[src/rtl/smart_lift_pkg.sv]
// smart_lift_pkg
// Shared types and constants for the DE2 lift controller: FSM state type,
// travel direction constants and the 7-segment digit table (bit0 = a,
// bit6 = g, active-high).
package smart_lift_pkg;

    typedef enum logic [1:0] {
        IDLE      = 2'd0,
        MOVE_UP   = 2'd1,
        MOVE_DOWN = 2'd2,
        DOOR_OPEN = 2'd3
    } state_t;

    localparam logic UP   = 1'b1;
    localparam logic DOWN = 1'b0;

    localparam logic [6:0] SEG7 [10] = '{
        7'b0111111,  // 0
        7'b0000110,  // 1
        7'b1011011,  // 2
        7'b1001111,  // 3
        7'b1100110,  // 4
        7'b1101101,  // 5
        7'b1111101,  // 6
        7'b0000111,  // 7
        7'b1111111,  // 8
        7'b1101111   // 9
    };

endpackage

[src/rtl/smart_lift_ctrl_if.sv]
// smart_lift_ctrl_if
// Board-facing signal bundle of the lift controller.
//   SW     : floor-call switches, bit i = call to floor i (asynchronous)
//   floor  : current car floor (registered)
//   LED_G  : car stationary
//   LED_R  : car moving
//   HX0    : current-floor digit
//   HX1    : pending-call-count digit
// master = board/stimulus side, slave = controller side.
interface smart_lift_ctrl_if #(
    parameter int FLOORS = 9
);
    localparam int FW = $clog2(FLOORS);

    logic [FLOORS-1:0] SW;
    logic [FW-1:0]     floor;
    logic              LED_G;
    logic              LED_R;
    logic [6:0]        HX0;
    logic [6:0]        HX1;

    modport master (
        output SW,
        input  floor, LED_G, LED_R, HX0, HX1
    );

    modport slave (
        input  SW,
        output floor, LED_G, LED_R, HX0, HX1
    );
endinterface

[src/rtl/seg7_decoder.sv]
// seg7_decoder
// 4-bit value to active-high 7-segment pattern (bit0 = a ... bit6 = g).
//   value : binary digit to show
//   seg   : segment drive; values above 9 blank the digit
module seg7_decoder
    import smart_lift_pkg::*;
(
    input  logic [3:0] value,
    output logic [6:0] seg
);

    always_comb begin
        seg = '0;
        for (int unsigned i = 0; i < 10; i++) begin
            if (value == 4'(i)) begin
                seg = SEG7[i];
            end
        end
    end

endmodule

[src/rtl/smart_lift_ctrl.sv]
// smart_lift_ctrl
// Elevator-car controller with a SCAN (collective) scheduler. Floor calls
// from the switches are synchronised, edge-detected and latched as pending
// requests; the car serves calls in its current direction before reversing.
// Floor travel and door dwell are timed with cycle counters.
//   clock : system clock
//   reset : asynchronous active-low reset
//   bus   : smart_lift_ctrl_if.slave (SW in; floor, LED_G, LED_R, HX0, HX1 out)
module smart_lift_ctrl
    import smart_lift_pkg::*;
#(
    parameter int FLOORS      = 9,
    parameter int FLOOR_TICKS = 50_000_000,
    parameter int DOOR_TICKS  = 100_000_000
) (
    input  logic                    clock,
    input  logic                    reset,
    smart_lift_ctrl_if.slave        bus
);

    localparam int FW = $clog2(FLOORS);
    localparam int TW = (FLOOR_TICKS > 1) ? $clog2(FLOOR_TICKS) : 1;
    localparam int DW = (DOOR_TICKS > 1) ? $clog2(DOOR_TICKS) : 1;

    logic [FLOORS-1:0] sw_s1, sw_s2, sw_s2_d, rise_q;
    logic [FLOORS-1:0] pending, pending_n, req;
    logic [FLOORS-1:0] cur_oh, above_cur, below_cur;
    logic [FLOORS-1:0] nf_oh, above_nf, below_nf;
    state_t            state, state_n;
    logic              dir, dir_n;
    logic [FW-1:0]     floor_q, floor_n, nf;
    logic [TW-1:0]     tick_cnt, tick_n;
    logic [DW-1:0]     door_cnt, door_n;
    logic [3:0]        call_cnt;

    always_ff @(posedge clock or negedge reset) begin
        if (!reset) begin
            sw_s1    <= '0;
            sw_s2    <= '0;
            sw_s2_d  <= '0;
            rise_q   <= '0;
            pending  <= '0;
            state    <= IDLE;
            dir      <= UP;
            floor_q  <= '0;
            tick_cnt <= '0;
            door_cnt <= '0;
        end else begin
            sw_s1    <= bus.SW;
            sw_s2    <= sw_s1;
            sw_s2_d  <= sw_s2;
            rise_q   <= sw_s2 & ~sw_s2_d;
            pending  <= pending_n;
            state    <= state_n;
            dir      <= dir_n;
            floor_q  <= floor_n;
            tick_cnt <= tick_n;
            door_cnt <= door_n;
        end
    end

    // Floor masks relative to the current floor and to the floor the car
    // reaches at the end of the running travel tick.
    always_comb begin
        nf = (state == MOVE_UP) ? floor_q + 1'b1 : floor_q - 1'b1;
        cur_oh    = '0;
        above_cur = '0;
        below_cur = '0;
        nf_oh     = '0;
        above_nf  = '0;
        below_nf  = '0;
        for (int unsigned i = 0; i < FLOORS; i++) begin
            cur_oh[i]    = (FW'(i) == floor_q);
            above_cur[i] = (FW'(i) >  floor_q);
            below_cur[i] = (FW'(i) <  floor_q);
            nf_oh[i]     = (FW'(i) == nf);
            above_nf[i]  = (FW'(i) >  nf);
            below_nf[i]  = (FW'(i) <  nf);
        end
    end

    always_comb begin
        state_n   = state;
        dir_n     = dir;
        floor_n   = floor_q;
        tick_n    = tick_cnt;
        door_n    = door_cnt;
        req       = pending | rise_q;
        pending_n = req;

        case (state)
            IDLE: begin
                pending_n = req & ~cur_oh;
                tick_n    = '0;
                door_n    = '0;
                if (|(rise_q & cur_oh)) begin
                    state_n = DOOR_OPEN;
                end else if (dir == UP && |(pending & above_cur)) begin
                    state_n = MOVE_UP;
                end else if (dir == DOWN && |(pending & below_cur)) begin
                    state_n = MOVE_DOWN;
                end else if (dir == UP && |(pending & below_cur)) begin
                    dir_n   = DOWN;
                    state_n = MOVE_DOWN;
                end else if (dir == DOWN && |(pending & above_cur)) begin
                    dir_n   = UP;
                    state_n = MOVE_UP;
                end
            end

            MOVE_UP, MOVE_DOWN: begin
                if (tick_cnt == TW'(FLOOR_TICKS - 1)) begin
                    tick_n  = '0;
                    floor_n = nf;
                    // A call edge for the arrival floor in this same cycle is
                    // served by this stop, so it is cleared rather than latched.
                    pending_n = req & ~nf_oh;
                    if (|(req & nf_oh)) begin
                        state_n = DOOR_OPEN;
                        door_n  = '0;
                    end else if (state == MOVE_UP) begin
                        if (|(pending_n & above_nf)) begin
                            state_n = MOVE_UP;
                        end else if (|(pending_n & below_nf)) begin
                            dir_n   = DOWN;
                            state_n = MOVE_DOWN;
                        end else begin
                            state_n = IDLE;
                        end
                    end else begin
                        if (|(pending_n & below_nf)) begin
                            state_n = MOVE_DOWN;
                        end else if (|(pending_n & above_nf)) begin
                            dir_n   = UP;
                            state_n = MOVE_UP;
                        end else begin
                            state_n = IDLE;
                        end
                    end
                end else begin
                    tick_n = tick_cnt + 1'b1;
                end
            end

            DOOR_OPEN: begin
                pending_n = req & ~cur_oh;
                if (|(rise_q & cur_oh)) begin
                    door_n = '0;
                end else if (door_cnt == DW'(DOOR_TICKS - 1)) begin
                    door_n  = '0;
                    state_n = IDLE;
                end else begin
                    door_n = door_cnt + 1'b1;
                end
            end

            default: state_n = IDLE;
        endcase
    end

    always_comb begin
        call_cnt = '0;
        for (int unsigned i = 0; i < FLOORS; i++) begin
            call_cnt = call_cnt + 4'(pending[i]);
        end
    end

    assign bus.floor = floor_q;
    assign bus.LED_R = (state == MOVE_UP) || (state == MOVE_DOWN);
    assign bus.LED_G = (state == IDLE) || (state == DOOR_OPEN);

    seg7_decoder u_hx0 (
        .value (4'(floor_q)),
        .seg   (bus.HX0)
    );

    seg7_decoder u_hx1 (
        .value (call_cnt),
        .seg   (bus.HX1)
    );

endmodule

[src/flat_wrapper.sv]
// flat-port wrapper written by rule: the top's interface ports become plain ports
module smart_lift_ctrl_flat import smart_lift_pkg::*;
#(
    parameter int FLOORS      = 9,
    parameter int FLOOR_TICKS = 50_000_000,
    parameter int DOOR_TICKS  = 100_000_000
)
  (clock, reset, bus_SW, bus_floor, bus_LED_G, bus_LED_R, bus_HX0, bus_HX1);
  smart_lift_ctrl_if #(.FLOORS(FLOORS)) bus_i ();
  input  logic clock;
  input  logic reset;
  input wire logic [$bits(bus_i.SW)-1:0] bus_SW;
  output wire logic [$bits(bus_i.floor)-1:0] bus_floor;
  output wire logic [$bits(bus_i.LED_G)-1:0] bus_LED_G;
  output wire logic [$bits(bus_i.LED_R)-1:0] bus_LED_R;
  output wire logic [$bits(bus_i.HX0)-1:0] bus_HX0;
  output wire logic [$bits(bus_i.HX1)-1:0] bus_HX1;
  assign bus_i.SW = bus_SW;
  assign bus_floor = bus_i.floor;
  assign bus_LED_G = bus_i.LED_G;
  assign bus_LED_R = bus_i.LED_R;
  assign bus_HX0 = bus_i.HX0;
  assign bus_HX1 = bus_i.HX1;
  smart_lift_ctrl #(.FLOORS(FLOORS), .FLOOR_TICKS(FLOOR_TICKS), .DOOR_TICKS(DOOR_TICKS)) u_core (.clock(clock), .reset(reset), .bus(bus_i));
endmodule
[config.mk]
export PLATFORM = asap7
export DESIGN_NAME = smart_lift_ctrl_flat
export DESIGN_NICKNAME = d
export VERILOG_FILES = /design/src/rtl/smart_lift_pkg.sv /design/src/rtl/smart_lift_ctrl_if.sv /design/src/rtl/seg7_decoder.sv /design/src/rtl/smart_lift_ctrl.sv /design/src/flat_wrapper.sv
export SDC_FILE = /design/constraint.sdc
export NUM_CORES = 1
export LEC_CHECK = 0
export BUFFER_PORTS_ARGS = -buffer_cell BUFx2_ASAP7_75t_R
export CAP_MARGIN = 20
export CELL_PAD_IN_SITES_DETAIL_PLACEMENT = 0
export CELL_PAD_IN_SITES_GLOBAL_PLACEMENT = 1
export CORE_MARGIN = 1
export CORE_UTILIZATION = 30
export CORNER = WC
export CTS_BUF_LIST = BUFx4_ASAP7_75t_R
export DETAILED_ROUTE_END_ITERATION = 10
export GPL_TIMING_DRIVEN = 0
export PLACE_DENSITY = 0.59
export SLEW_MARGIN = 25
export SYNTH_ARGS = -nofsm -noshare
export SYNTH_HDL_FRONTEND = slang
export SYNTH_SLANG_ARGS = --single-unit
[constraint.sdc]
# times in ps, capacitances in fF
create_clock -name clock -period 1120 [get_ports clock]
set_input_delay 56 -clock clock [delete_from_list [all_inputs] [get_ports clock]]
set_output_delay 56 -clock clock [all_outputs]
set_load 1 [all_outputs]
* After elaboration in Yosys (flattened, before gate mapping)
Index checks and enable logic that the tools add are counted.
** Storage, ports and cells
- Bits in registers :: 105
- Bits of input ports :: 11
- Output and inout bits :: 20
- Logic and storage cells :: 204
** Cells by class
- $add $sub $neg :: 12
- $lt $le $gt $ge :: 34
- Eq/ne operators :: 53
- Mux-type cells :: 58
- Bitwise operators :: 14
- Reductions and logical operators :: 23
** Operators by type and width (number)
- 7-bit two-way mux :: 18
- 27-bit two-way mux :: 4
- 9-bit AND :: 9
- 27-bit case mux with 3 select lines :: 1
- 9-bit OR reduction :: 6
- 26-bit case mux with 2 select lines :: 1
- 3-bit by 4-bit equality test with 1-bit output, first input constant :: 8
- 4-bit by 3-bit equality test with 1-bit output, second input constant :: 8
- 3-bit by 4-bit greater-than comparator with 1-bit output, first input constant :: 8
- 3-bit by 4-bit less-than comparator with 1-bit output, first input constant :: 8
- 4-bit by 1-bit adder with 4-bit output :: 7
- 27-bit by 1-bit adder with 27-bit output, second input constant :: 1
- 27-bit equality test, second input constant :: 1
- 9-bit inverter :: 3
- 26-bit by 1-bit adder with 26-bit output, second input constant :: 1
- 26-bit equality test, second input constant :: 1
- 2-bit two-way mux :: 13
- 26-bit two-way mux :: 1
- 9-bit case mux with 2 select lines :: 1
- 2-bit by 4-bit equality test with 1-bit output, first input constant :: 4
- 4-bit by 2-bit equality test with 1-bit output, second input constant :: 4
- 4-bit equality test, second input constant :: 4
- 2-bit by 4-bit greater-than comparator with 1-bit output, first input constant :: 4
- 1-bit by 4-bit less-than comparator with 1-bit output, first input constant :: 4
- other kinds (35) :: 74

* Depth between registers and ports, before layout
Gate-level depths: netlist of run 1.
- Depth in word-level cells :: 19
- Depth in mapped cells :: 13
- Depth with buffers taken out :: 11

* Hierarchy
Synthesis of run 1 repeated with hierarchy kept, for this count alone.
** Second synthesis, totals
- Cells, all modules :: 671
- Area, all modules :: 93.443 µm²
** By module, submodules not included
- smart_lift_ctrl :: instances 1, cells each 619, area an instance 88.486 µm²
- seg7_decoder :: instances 2, cells each 26, area an instance 2.479 µm²

* Worst setup path after synthesis of run 1
No wires, ideal clock.
- Kind :: register to output
- Start point :: reg u_core.pending[0]
- End point :: out bus_HX1[4]
- Arrival :: 817.1 ps
- Path slack :: 246.9 ps
- Cell stages (with the launch flop) :: 13
- Path buffers :: 2
- Path through :: DFFASRHQNx1 -> BUFx2 -> XOR2x2 -> FAx1 -> INVx1 -> FAx1 -> INVx1 -> FAx1 -> NOR2x1 -> FAx1 -> OR3x1 -> OA211x2 -> BUFx2
** On the way
- Word-level cells in the longest chain between the ends :: 19
- Elaborated cells between the ends (all ways) :: 28
- Classes of those cells :: add/sub: 8; eq/ne: 9; mux: 10; reduce/logical: 1
** RTL lines
- from (decl) :: RTL line smart_lift_ctrl.sv:26 : logic [FLOORS-1:0] pending, pending_n, req;
- from (signal assigned) :: RTL line smart_lift_ctrl.sv:53 : pending <= pending_n;
- 1-bit by 1-bit adder with 2-bit output * :: RTL line smart_lift_ctrl.sv:164 : call_cnt = call_cnt + 4'(pending[i]);
- 4-bit by 1-bit adder with 4-bit output * (7 in series) :: RTL line smart_lift_ctrl.sv:164
- 4-bit logical NOT :: RTL line seg7_decoder.sv:15 : if (value == 4'(i)) begin
- 6-bit two-way mux :: RTL line seg7_decoder.sv:15
- 7-bit two-way mux (8 in series) :: RTL line seg7_decoder.sv:15
- 7-bit two-way mux * :: RTL line seg7_decoder.sv:15
- to (decl) :: RTL line flat_wrapper.sv:17 : output wire logic [$bits(bus_i.HX1)-1:0] bus_HX1;
Mark *: on every way between the ends. The rest lies on a longest branch, timed or not.

* Worst setup path after layout of run 1
Same ends and word-level chain as after synthesis.

==> results by group, run 1 <==
Run status
  • Outcome: complete, no violations

Synth
  • Syn Inst Count: ~690
  • Synth area leaders: DFFASRHQNx1 42%, OA21x2 4.8%, OR3x1 4.3%
  • Largest family of logic cells by synthesized area: simple AND/OR/NAND/NOR gates
  • Yosys reg bits: about 110
  • Mean Syn Cell Area: 0.140 um^2
  • Synth top area share: about two fifths
  • Xor/xnor share of the synthesized area: under 10%
  • Cell area after synthesis: roughly 96 um^2
  • Synth async-reset ratio: between 90% and 100%
  • Post-synthesis simple-gate area fraction: 24.1%
  • Post-synthesis compound-gate area fraction: between 20 and 25%
  • Post-synth top flop: DFFASRHQNx1
  • Cell taking the most area after synthesis: DFFASRHQNx1
  • Area share of fa/ha/maj cells after synthesis: less than 1%
  • Unique masters post-synth: 43
  • Synth warn: 1
  • Seq/Total Area, Yosys: slightly above 40%

Worst setup path
  • Largest delay share family, worst path: adder cells
  • Crit-path cells: BUFx2 -> XOR2x2 -> FAx1 -> INVx1 -> FAx1 -> INVx1 -> FAx1 -> NOR2x1 -> FAx1 -> BUFx3 -> OR3x1 -> OA211x2 -> BUFx2 -> BUFx2
  • R2r worst-path depth: 12
  • Flop2flop setup slack: 369 ps
  • CP required: 1064 ps
  • Reg2reg end: u_core.door_cnt[17]
  • Worst reg2reg startpoint: u_core.state[1]
  • Cell mode on critical path: FAx1
  • CP Buf/Inv Count: 6
  • Slowest-stage cell, CP: FAx1
  • CP Max Fanout: 7
  • Crit path kind: flop to output port
  • Worst setup EP type: output port
  • Startpoint types: flop
  • Slowest cell delay on critical path: 120 ps
  • CP arrival: 996 ps

Placement
  • Hpwl dp: 1.56 mm
  • Routability Congestion: between 0.5 and 0.6
  • I/O Buffers: 30

STA
  • Slew Limit Fails: 0
  • Setup violators final: 0
  • Slew @ Worst Pin: 192 ps
  • Fmax: roughly 0.95 GHz
  • Worst slew margin: between 40% and 50%
  • Clock Skews: slightly below 10 ps
  • Setup TNS: 0 ps
  • Final hold viol count: 0
  • Final period utilization: a little over nine tenths
  • Final min period: around 1100 ps
  • RSZ-0062 raised after global routing: false

Die
  • Die width: ~20 um
  • Core Region: ~310 um^2
  • Initial Utilization: a little under a third
  • Ports: 31
  • FP Rows: 65
  • DIE AREA: around 400 um^2
  • Die Span Y: ~20 um

Min path
  • Hold Path Sink: u_core.sw_s1[1]
  • Hold Path Depth: 4
  • Min-delay worst type: input port to flop
  • Hold Crit Start: bus_SW[1]

Detailed routing
  • DRC: 0
  • Via density: roughly 7
  • Routed Antenna Nets: 0
  • Drt pass-1 iters: 4
  • Total number of vias: between 6,000 and 7,000
  • DR iter-0 viols: between 150 and 200
  • Routed wire length: roughly 2.1 mm
  • DR WL/cell: about 2.1 um

Clock network
  • CTS Sinks: roughly 110
  • CTS Buffer Depth: 2
  • Num CTS Buffers: 9
  • CTS root buf: BUFx4
  • Clock slew at reported path FFs: between 50 and 60 ps
  • Worst skew pair latency: ~110 ps
  • H-tree levels: 3
  • CTS tree: built

Power and ir drop
  • Pwr dens: 2480 mW/mm^2
  • P_leak: around 1.3 uW
  • VDD IR-drop max: about 0.0012 V

Finish
  • Share of cells above drive strength 1: approximately 33%
  • Area Overhead vs Synth: 17.0%
  • Most frequent cells in the layout: 105 x DFFASRHQNx1, 105 x TIEHIx1, 96 x BUFx2
  • Antenna cell count: 0
  • Fill cell count: around 1,600
  • Final net count: 881
  • Util after Layout: a little over a third

Global route
  • GRT Util Overall: about 6.7%
  • Vias in the first global route: approximately 6,100
  • Grt ovf: 0
  • Largest net degree at the start of global routing: 44
  • Global-route wire length before repair: roughly 3.3 mm

Run
  • Max-cap violation count: 0
## worst max-delay path by stage
stage          cells after the start  slack, ps         startpoint    endpoint
3_3_place_gp                      13        151  u_core.pending[0]  bus_HX1[4]
6_report                          14         68  u_core.pending[0]  bus_HX1[4]
5_1_grt                           14         20  u_core.pending[0]  bus_HX1[4]
4_1_cts                           13         18  u_core.pending[0]  bus_HX1[4]
2_1_floorplan                     12        247  u_core.pending[0]  bus_HX1[4]
3_5_place_dp                      13        149  u_core.pending[0]  bus_HX1[4]
## area by class of cell
type	count	area [um^2]	share of cell area (%)
tap	130	3.79	3.38
clock inverter	7	1.78	1.59
tie	105	4.59	4.09
clock buffer	9	0.919	0.819
inverter	71	3.11	2.77
sequential	105	39.8	35.5
multi-input combinational	466	49.6	44.2
timing repair buffer	64	5.25	4.68
buffer	44	3.38	3.02
## stage by stage
step | hold WS, ps | cells | setup slack, ps | total power (uW) | instance area [um^2]
after detailed placement | 62.1 | 953 | 149 | 225 | 107
after global routing | 6.18 | 1001 | 19.9 | 291 | 112
after global placement | 62.8 | 951 | 151 | 224 | 106
after CTS | 11.0 | 1000 | 17.8 | 280 | 112
after floorplan | 13.2 | 791 | 247 | 195 | 100
final | 18.6 | 1001 | 68.2 | 278 | 112
## worst min-delay path, stage by stage
cell,delay (ps)
BUFx2,23
BUFx2,26
BUFx2,26
BUFx2,26
## where the power goes
group	leakage, uW	switching, uW	total [uW]	internal, uW
Sequential	0.228	6.55	76.0	69.2
Combinational	0.993	82.2	148	65.1
Clock	0.0349	37.0	54.1	17.1
## cells in the mapped netlist (4+ instances only)
library cell / n
AND5x1: 7
AND3x1: 32
NOR2x1: 23
BUFx2: 36
BUFx3: 7
AOI21x1: 19
AND4x1: 12
INVx1: 71
AO221x1: 7
OAI21x1: 23
OR4x2: 4
OR2x2: 12
OR5x1: 5
DFFASRHQNx1: 105
OR3x1: 47
OR4x1: 14
NAND2x1: 38
AO32x1: 8
OA211x2: 16
FAx1: 4
OA22x2: 4
OA21x2: 45
OAI22x1: 7
AO21x1: 45
XOR2x2: 11
XNOR2x2: 14
AND2x2: 45
## cell families (layout without fill, tap and decap cells)
group	Yosys count	count (layout)
and+or+nand+nor	248	248
AOI/OAI and AO/OA	188	188
buffers and inverters	115	195
DFF	105	105
xor gates and xnor gates	25	25
adders and majority gates	5	5
other	1	105
## state kept, by name (all words and copies together) (netlist names)
register          flops
u_core.tick_cnt      26
u_core.pending        9
u_core.dir            1
u_core.sw_s2_d        9
u_core.door_cnt      27
u_core.sw_s2          9
u_core.rise_q         9
u_core.bus.floor      4
u_core.sw_s1          9
u_core.state          2
## per-layer routing
metal / track usage (%) / up-vias / wire, um
M1: - / 2648 / -
M4: 1.27 / 33 / 110
M5: 1.38 / 0 / 35
M6: 0 / 0 / 0
M3: 13.0 / 263 / 1030
M2: 16.9 / 4037 / 959
M7: 0 / - / 0
## timing repair
action | CTS | global route
hold endpoints to repair | 70 | 0
setup buffers | 0 | 1
resized for setup | 0 | 0
endpoints found under the setup margin | 0 | 4
hold buffers | 31 | 0
(Power assumes the default switching activity.)
==> run 2, diff against run 1 <==
--- a/config.mk
+++ b/config.mk
@@ -12,10 +12,10 @@
 export CORE_MARGIN = 1
 export CORE_UTILIZATION = 30
 export CORNER = WC
-export CTS_BUF_LIST = BUFx4_ASAP7_75t_R
 export DETAILED_ROUTE_END_ITERATION = 10
 export GPL_TIMING_DRIVEN = 0
 export PLACE_DENSITY = 0.59
+export REMOVE_ABC_BUFFERS = 1
 export SLEW_MARGIN = 25
 export SYNTH_ARGS = -nofsm -noshare
 export SYNTH_HDL_FRONTEND = slang
==> results by group, run 2 (synthesis results as in run 1) <==
Run status
  • Outcome: complete, no violations

Power and ir drop
  • P_leak: around 1.3 uW
  • Pwr dens: ~2500 mW/mm^2
  • Combinational power share: approximately 53%
  • Internal power: ~150 uW
  • Sw frac: ~45%
  • Clk pwr share: a little under a fifth
  • Total power: 280 uW
  • Part of the power in registers: roughly 28%
  • Psw: ~120 uW
  • VDD IR-drop max: roughly 0.0009 V

Clock network
  • H-tree levels: 3
  • CTS Buffer Depth: 2
  • Num CTS Buffers: 9
  • CTS Sinks: 105
  • CTS root buf: BUFx4
  • Worst skew pair latency: 106 ps
  • Clock slew at reported path FFs: around 55 ps
  • CTS tree: built

STA
  • Worst slew margin: 33.5%
  • Setup TNS: 0 ps
  • Final min period: ~1000 ps
  • Slew @ Worst Pin: 213 ps
  • Clock Skews: slightly above 10 ps
  • Slew Limit Fails: 0
  • RSZ-0062 raised after global routing: false
  • Fmax: slightly below 1 GHz
  • Setup violators final: 0
  • Final hold viol count: 0
  • Final period utilization: roughly 92%
  • Setup WS post-layout: around 86 ps

Finish
  • Max FFs per register: 27
  • Biggest register: u_core.door_cnt
  • Biggest registers after layout: u_core.door_cnt x27, u_core.tick_cnt x26
  • Share of cells above drive strength 1: about a third
  • Final net count: 864
  • Fill cell count: approximately 1,500
  • Antenna cell count: 0
  • Non-filler instance count after layout: 984
  • Most frequent cells in the layout: 105 x DFFASRHQNx1, 105 x TIEHIx1, 68 x INVx1
  • Area Overhead vs Synth: 17.1%

Detailed routing
  • Drt pass-1 iters: 4
  • DR iter-0 viols: between 150 and 200
  • Routed Antenna Nets: 0
  • Via density: approximately 7
  • DRC: 0
  • Routed wire length: around 2.1 mm
  • DR WL/cell: 2.09 um
  • Total number of vias: between 6,000 and 7,000

Global route
  • Grt ovf: 0
  • GRT Util Overall: roughly 6.5%
  • Vias in the first global route: a little over 6,000
  • Largest net degree at the start of global routing: 33
  • Global-route wire length before repair: ~3.2 mm

Die
  • Initial Utilization: between 30% and 40%
  • Die width: roughly 20 um
  • Ports: 31
  • Core Region: about 310 um^2
  • Die Span Y: just under 20 um
  • DIE AREA: just under 400 um^2
  • FP Rows: 65

Worst setup path
  • Slowest cell delay on critical path: 146 ps
  • Crit-path cells: XOR2x2 -> FAx1 -> INVx1 -> FAx1 -> INVx1 -> FAx1 -> NOR2x1 -> FAx1 -> BUFx3 -> OR3x1 -> OA211x2 -> BUFx2
  • Largest delay share family, worst path: adder cells
  • Cell mode on critical path: FAx1
  • CP arrival: between 900 and 1000 ps
  • CP required: approximately 1100 ps
  • CP Buf/Inv Count: 4
  • CP Max Fanout: 7
  • Worst setup EP type: output port
  • Slowest-stage cell, CP: DFFASRHQNx1
  • Startpoint types: flop
  • Crit path kind: flop to output port

Min path
  • Min-delay worst type: input port to flop

Placement
  • DP Worst Slack: approximately 150 ps
  • Placed Cells: ~940
  • Hpwl dp: 1.48 mm
  • I/O Buffers: 30
  • Routability Congestion: 0.557

Run
  • Max-cap violation count: 0
[run 2: final timing paths]
| check | startpoint | endpoint | slack (ps) | cells after the start |
|---|---|---|---|---|
| worst max-delay path | u_core.pending[0] | bus_HX1[4] | 86 | 12 |
| min in group asynchronous | reset | u_core.tick_cnt[16] | 25 | 5 |
| max in group asynchronous | reset | u_core.sw_s1[7] | 989 | 6 |
| worst min register to register | u_core.sw_s2[7] | u_core.sw_s2_d[7] | 65 | 1 |
| worst min-delay path | bus_SW[3] | u_core.sw_s1[3] | 20 | 4 |
| worst max register to register | u_core.state[1] | u_core.door_cnt[23] | 267 | 12 |
[run 2: power groups by stage]
stage,clock (uW),combinational (uW),sequential [uW]
2_1_floorplan,0,103,82.3
5_1_grt,58.3,157,77.7
3_5_place_dp,0,146,79.0
6_report,53.6,149,77.0
4_1_cts,55.8,148,77.0
3_3_place_gp,0,129,85.8
[run 2: worst register-to-register path, stage by stage, from the launching register on]
cell         delay, ps
DFFASRHQNx1        125
BUFx4f              53
BUFx6f              37
BUFx4f              39
INVx1               88
OA21x2              70
AO221x1             49
AO32x1              53
AO31x2              52
AO21x1              86
OR2x2               92
OR3x1               47
AND3x1              39
[run 2: layer usage]
metal  global-route usage, %  up-vias  routed length (um)
M2                      16.3     3970                 908
M7                         0        -                   0
M4                      1.71       29                 133
M1                         -     2614                   -
M5                      1.17        0                  26
M3                      12.4      298                 991
M6                         0        0                   0
[run 2: through the flow]
stage	utilization [%]	cell area [um^2]	hold slack [ps]
after floorplan	-	97.1	13.2
after global placement	32.9	103	62.8
after detailed placement	34.2	107	58.3
after CTS	35.8	112	12.6
after global routing	35.9	112	6.88
final	35.9	112	19.5
[run 2: area by class of cell]
class	count	area [um^2]	area share, %
multi-input cells	466	49.6	44.1
clock inverters	7	1.94	1.73
repair buffers	91	8.50	7.57
inverters	71	3.15	2.81
tie cells	105	4.59	4.09
clock buffers	9	0.919	0.818
flip-flops and latches	105	39.8	35.5
well taps	130	3.79	3.38
[run 2: repair_timing]
action | CTS | global route
hold endpoints to repair | 82 | 0
gates resized for setup | 0 | 0
hold buffers | 31 | 0
setup endpoints to repair | 0 | 4
setup buffers | 0 | 2
==> run 3, diff against run 2 <==
--- a/config.mk
+++ b/config.mk
@@ -14,7 +14,7 @@
 export CORNER = WC
 export DETAILED_ROUTE_END_ITERATION = 10
 export GPL_TIMING_DRIVEN = 0
-export PLACE_DENSITY = 0.59
+export PLACE_DENSITY_LB_ADDON = 0.12
 export REMOVE_ABC_BUFFERS = 1
 export SLEW_MARGIN = 25
 export SYNTH_ARGS = -nofsm -noshare
==> results by group, run 3 (synthesis results as in run 1) <==
Global route
  • Vias in the first global route: 6,506
  • Largest net degree at the start of global routing: 33
  • Grt ovf: 0
  • Global-route wire length before repair: 3.41 mm
  • GRT Util Overall: under 10%

Worst setup path
  • CP Max Fanout: 7
  • Slowest cell delay on critical path: 150 ps
  • Startpoint types: flop
  • Crit-path cells: XOR2x2 -> FAx1 -> INVx1 -> FAx1 -> INVx1 -> FAx1 -> NOR2x1 -> FAx1 -> BUFx3 -> OR3x1 -> OA211x2 -> BUFx2
  • Crit path kind: flop to output port
  • CP required: roughly 1100 ps
  • Cell mode on critical path: FAx1
  • CP arrival: 994 ps
  • Largest delay share family, worst path: adder cells
  • Slowest-stage cell, CP: DFFASRHQNx1
  • CP Buf/Inv Count: 4
  • Worst setup EP type: output port

Run
  • Max-cap violation count: 0

Die
  • Ports: 31
  • Die Span Y: 19.9 um
  • Initial Utilization: between 30% and 40%
  • DIE AREA: 395 um^2
  • FP Rows: between 60 and 70
  • Core Region: about 310 um^2
  • Die width: 19.9 um

Detailed routing
  • Routed wire length: around 2.1 mm
  • Routed Antenna Nets: 0
  • DR iter-0 viols: roughly 210
  • M2 WL: approximately 910 um
  • M3 wire len: between 1 and 1.5 mm
  • Via density: approximately 7.1
  • Top Layer Used: M5
  • M4 WL: 126 um
  • DR WL/cell: 2.18 um
  • DRC: 0
  • Total number of vias: approximately 7,000
  • Drt pass-1 iters: 4

STA
  • Slew Limit Fails: 0
  • Worst slew margin: between 30% and 40%
  • Final min period: 1050 ps
  • RSZ-0062 raised after global routing: false
  • Fmax: 0.952 GHz
  • Setup TNS: 0 ps
  • Setup violators final: 0
  • Slew @ Worst Pin: roughly 200 ps
  • Final hold viol count: 0
  • Clock Skews: between 10 and 15 ps
  • Final period utilization: a little over nine tenths

Clock network
  • Post-cts sizing count: 0
  • Num CTS Buffers: 9
  • H-tree levels: 3
  • CTS tree: built
  • CTS Sinks: 105
  • Clock slew at reported path FFs: 56 ps
  • CTS Buffer Depth: 2
  • Worst skew pair latency: between 100 and 150 ps
  • CTS root buf: BUFx4

Placement
  • Hpwl dp: around 1.6 mm
  • I/O Buffers: 30
  • Routability Congestion: roughly 0.56

Finish
  • Final net count: 862
  • Antenna cell count: 0
  • Biggest registers after layout: u_core.door_cnt x27, u_core.tick_cnt x26
  • Biggest register: u_core.door_cnt
  • Area Overhead vs Synth: 16.5%
  • Max FFs per register: 27
  • Share of cells above drive strength 1: about a third
  • Most frequent cells in the layout: 105 x DFFASRHQNx1, 105 x TIEHIx1, 68 x INVx1
  • Util after Layout: approximately 36%

Run status
  • Outcome: complete, no violations

Power and ir drop
  • P_leak: approximately 1.3 uW
  • Pwr dens: approximately 2500 mW/mm^2
  • Total power: about 280 uW
  • VDD IR-drop max: around 0.00074 V

Min path
  • Min-delay worst type: input port to flop
run 3: cell types whose count changed in the layout (fill, tap and decap cells not counted), sizes merged:
cell and change:
CKINVDC -2, BUF -2, INV +2
run 3: per-stage QoR:
step | hold WS (ps) | cell area (um^2) | setup WS [ps] | instances
final | 18.6 | 112 | 70.0 | 982
after global routing | 8.70 | 112 | 22.3 | 982
after CTS | 13.4 | 112 | 31.7 | 981
after detailed placement | 53.3 | 107 | 165 | 935
after global placement | 63.1 | 103 | 19.9 | 907
after floorplan | 13.2 | 97.1 | 263 | 747
run 3: routing by layer:
metal | vias to the layer above | track usage (%)
M7 | - | 0
M6 | 0 | 0
M5 | 0 | 1.45
M4 | 29 | 1.59
M3 | 286 | 13.9
M2 | 4090 | 16.3
M1 | 2611 | -
run 3: layout make-up:
class                           count  area [um^2]
Multi-Input combinational cell    466         49.6
Fill cell                        1511          201
Tie cell                          105         4.59
Timing Repair Buffer               89         8.41
Sequential cell                   105         39.8
Tap cell                          130         3.79
Clock buffer                        9        0.919
Inverter                           71         3.15
Clock inverter                      7         1.52
run 3: worst reg2reg max path: stages (launching register included):
cell and delay, ps:
DFFASRHQNx1 115, BUFx4f 48, BUFx3 41, BUFx3 41
INVx1 87, OA21x2 69, AO221x1 51, AO32x1 51
AO31x2 48, AO21x1 87, OR2x2 93, OR3x1 47
AND3x1 38
run 3: power breakdown:
part	switching (uW)	internal, uW	total, uW
registers	7.45	69.2	76.9
clock network	35.7	16.1	51.9
logic	80.1	67.6	149
total	123	153	278
run 3: final timing paths:
kind | end | slack [ps] | depth (start not counted) | start
worst max-delay path | bus_HX1[4] | 70 | 12 | u_core.pending[1]
worst min-delay path | u_core.sw_s1[2] | 19 | 4 | bus_SW[2]
worst max register to register | u_core.door_cnt[23] | 281 | 12 | u_core.state[1]
worst min register to register | u_core.sw_s2[0] | 61 | 1 | u_core.sw_s1[0]
max in group asynchronous | u_core.tick_cnt[14] | 923 | 6 | reset
min in group asynchronous | u_core.sw_s1[7] | 20 | 4 | reset
run 3: timing repair:
| action | CTS | global route |
|---|---|---|
| hold buffers | 30 | 0 |
| hold endpoints to repair | 84 | 0 |
| endpoints found under the setup margin | 0 | 4 |
| setup buffers | 0 | 1 |
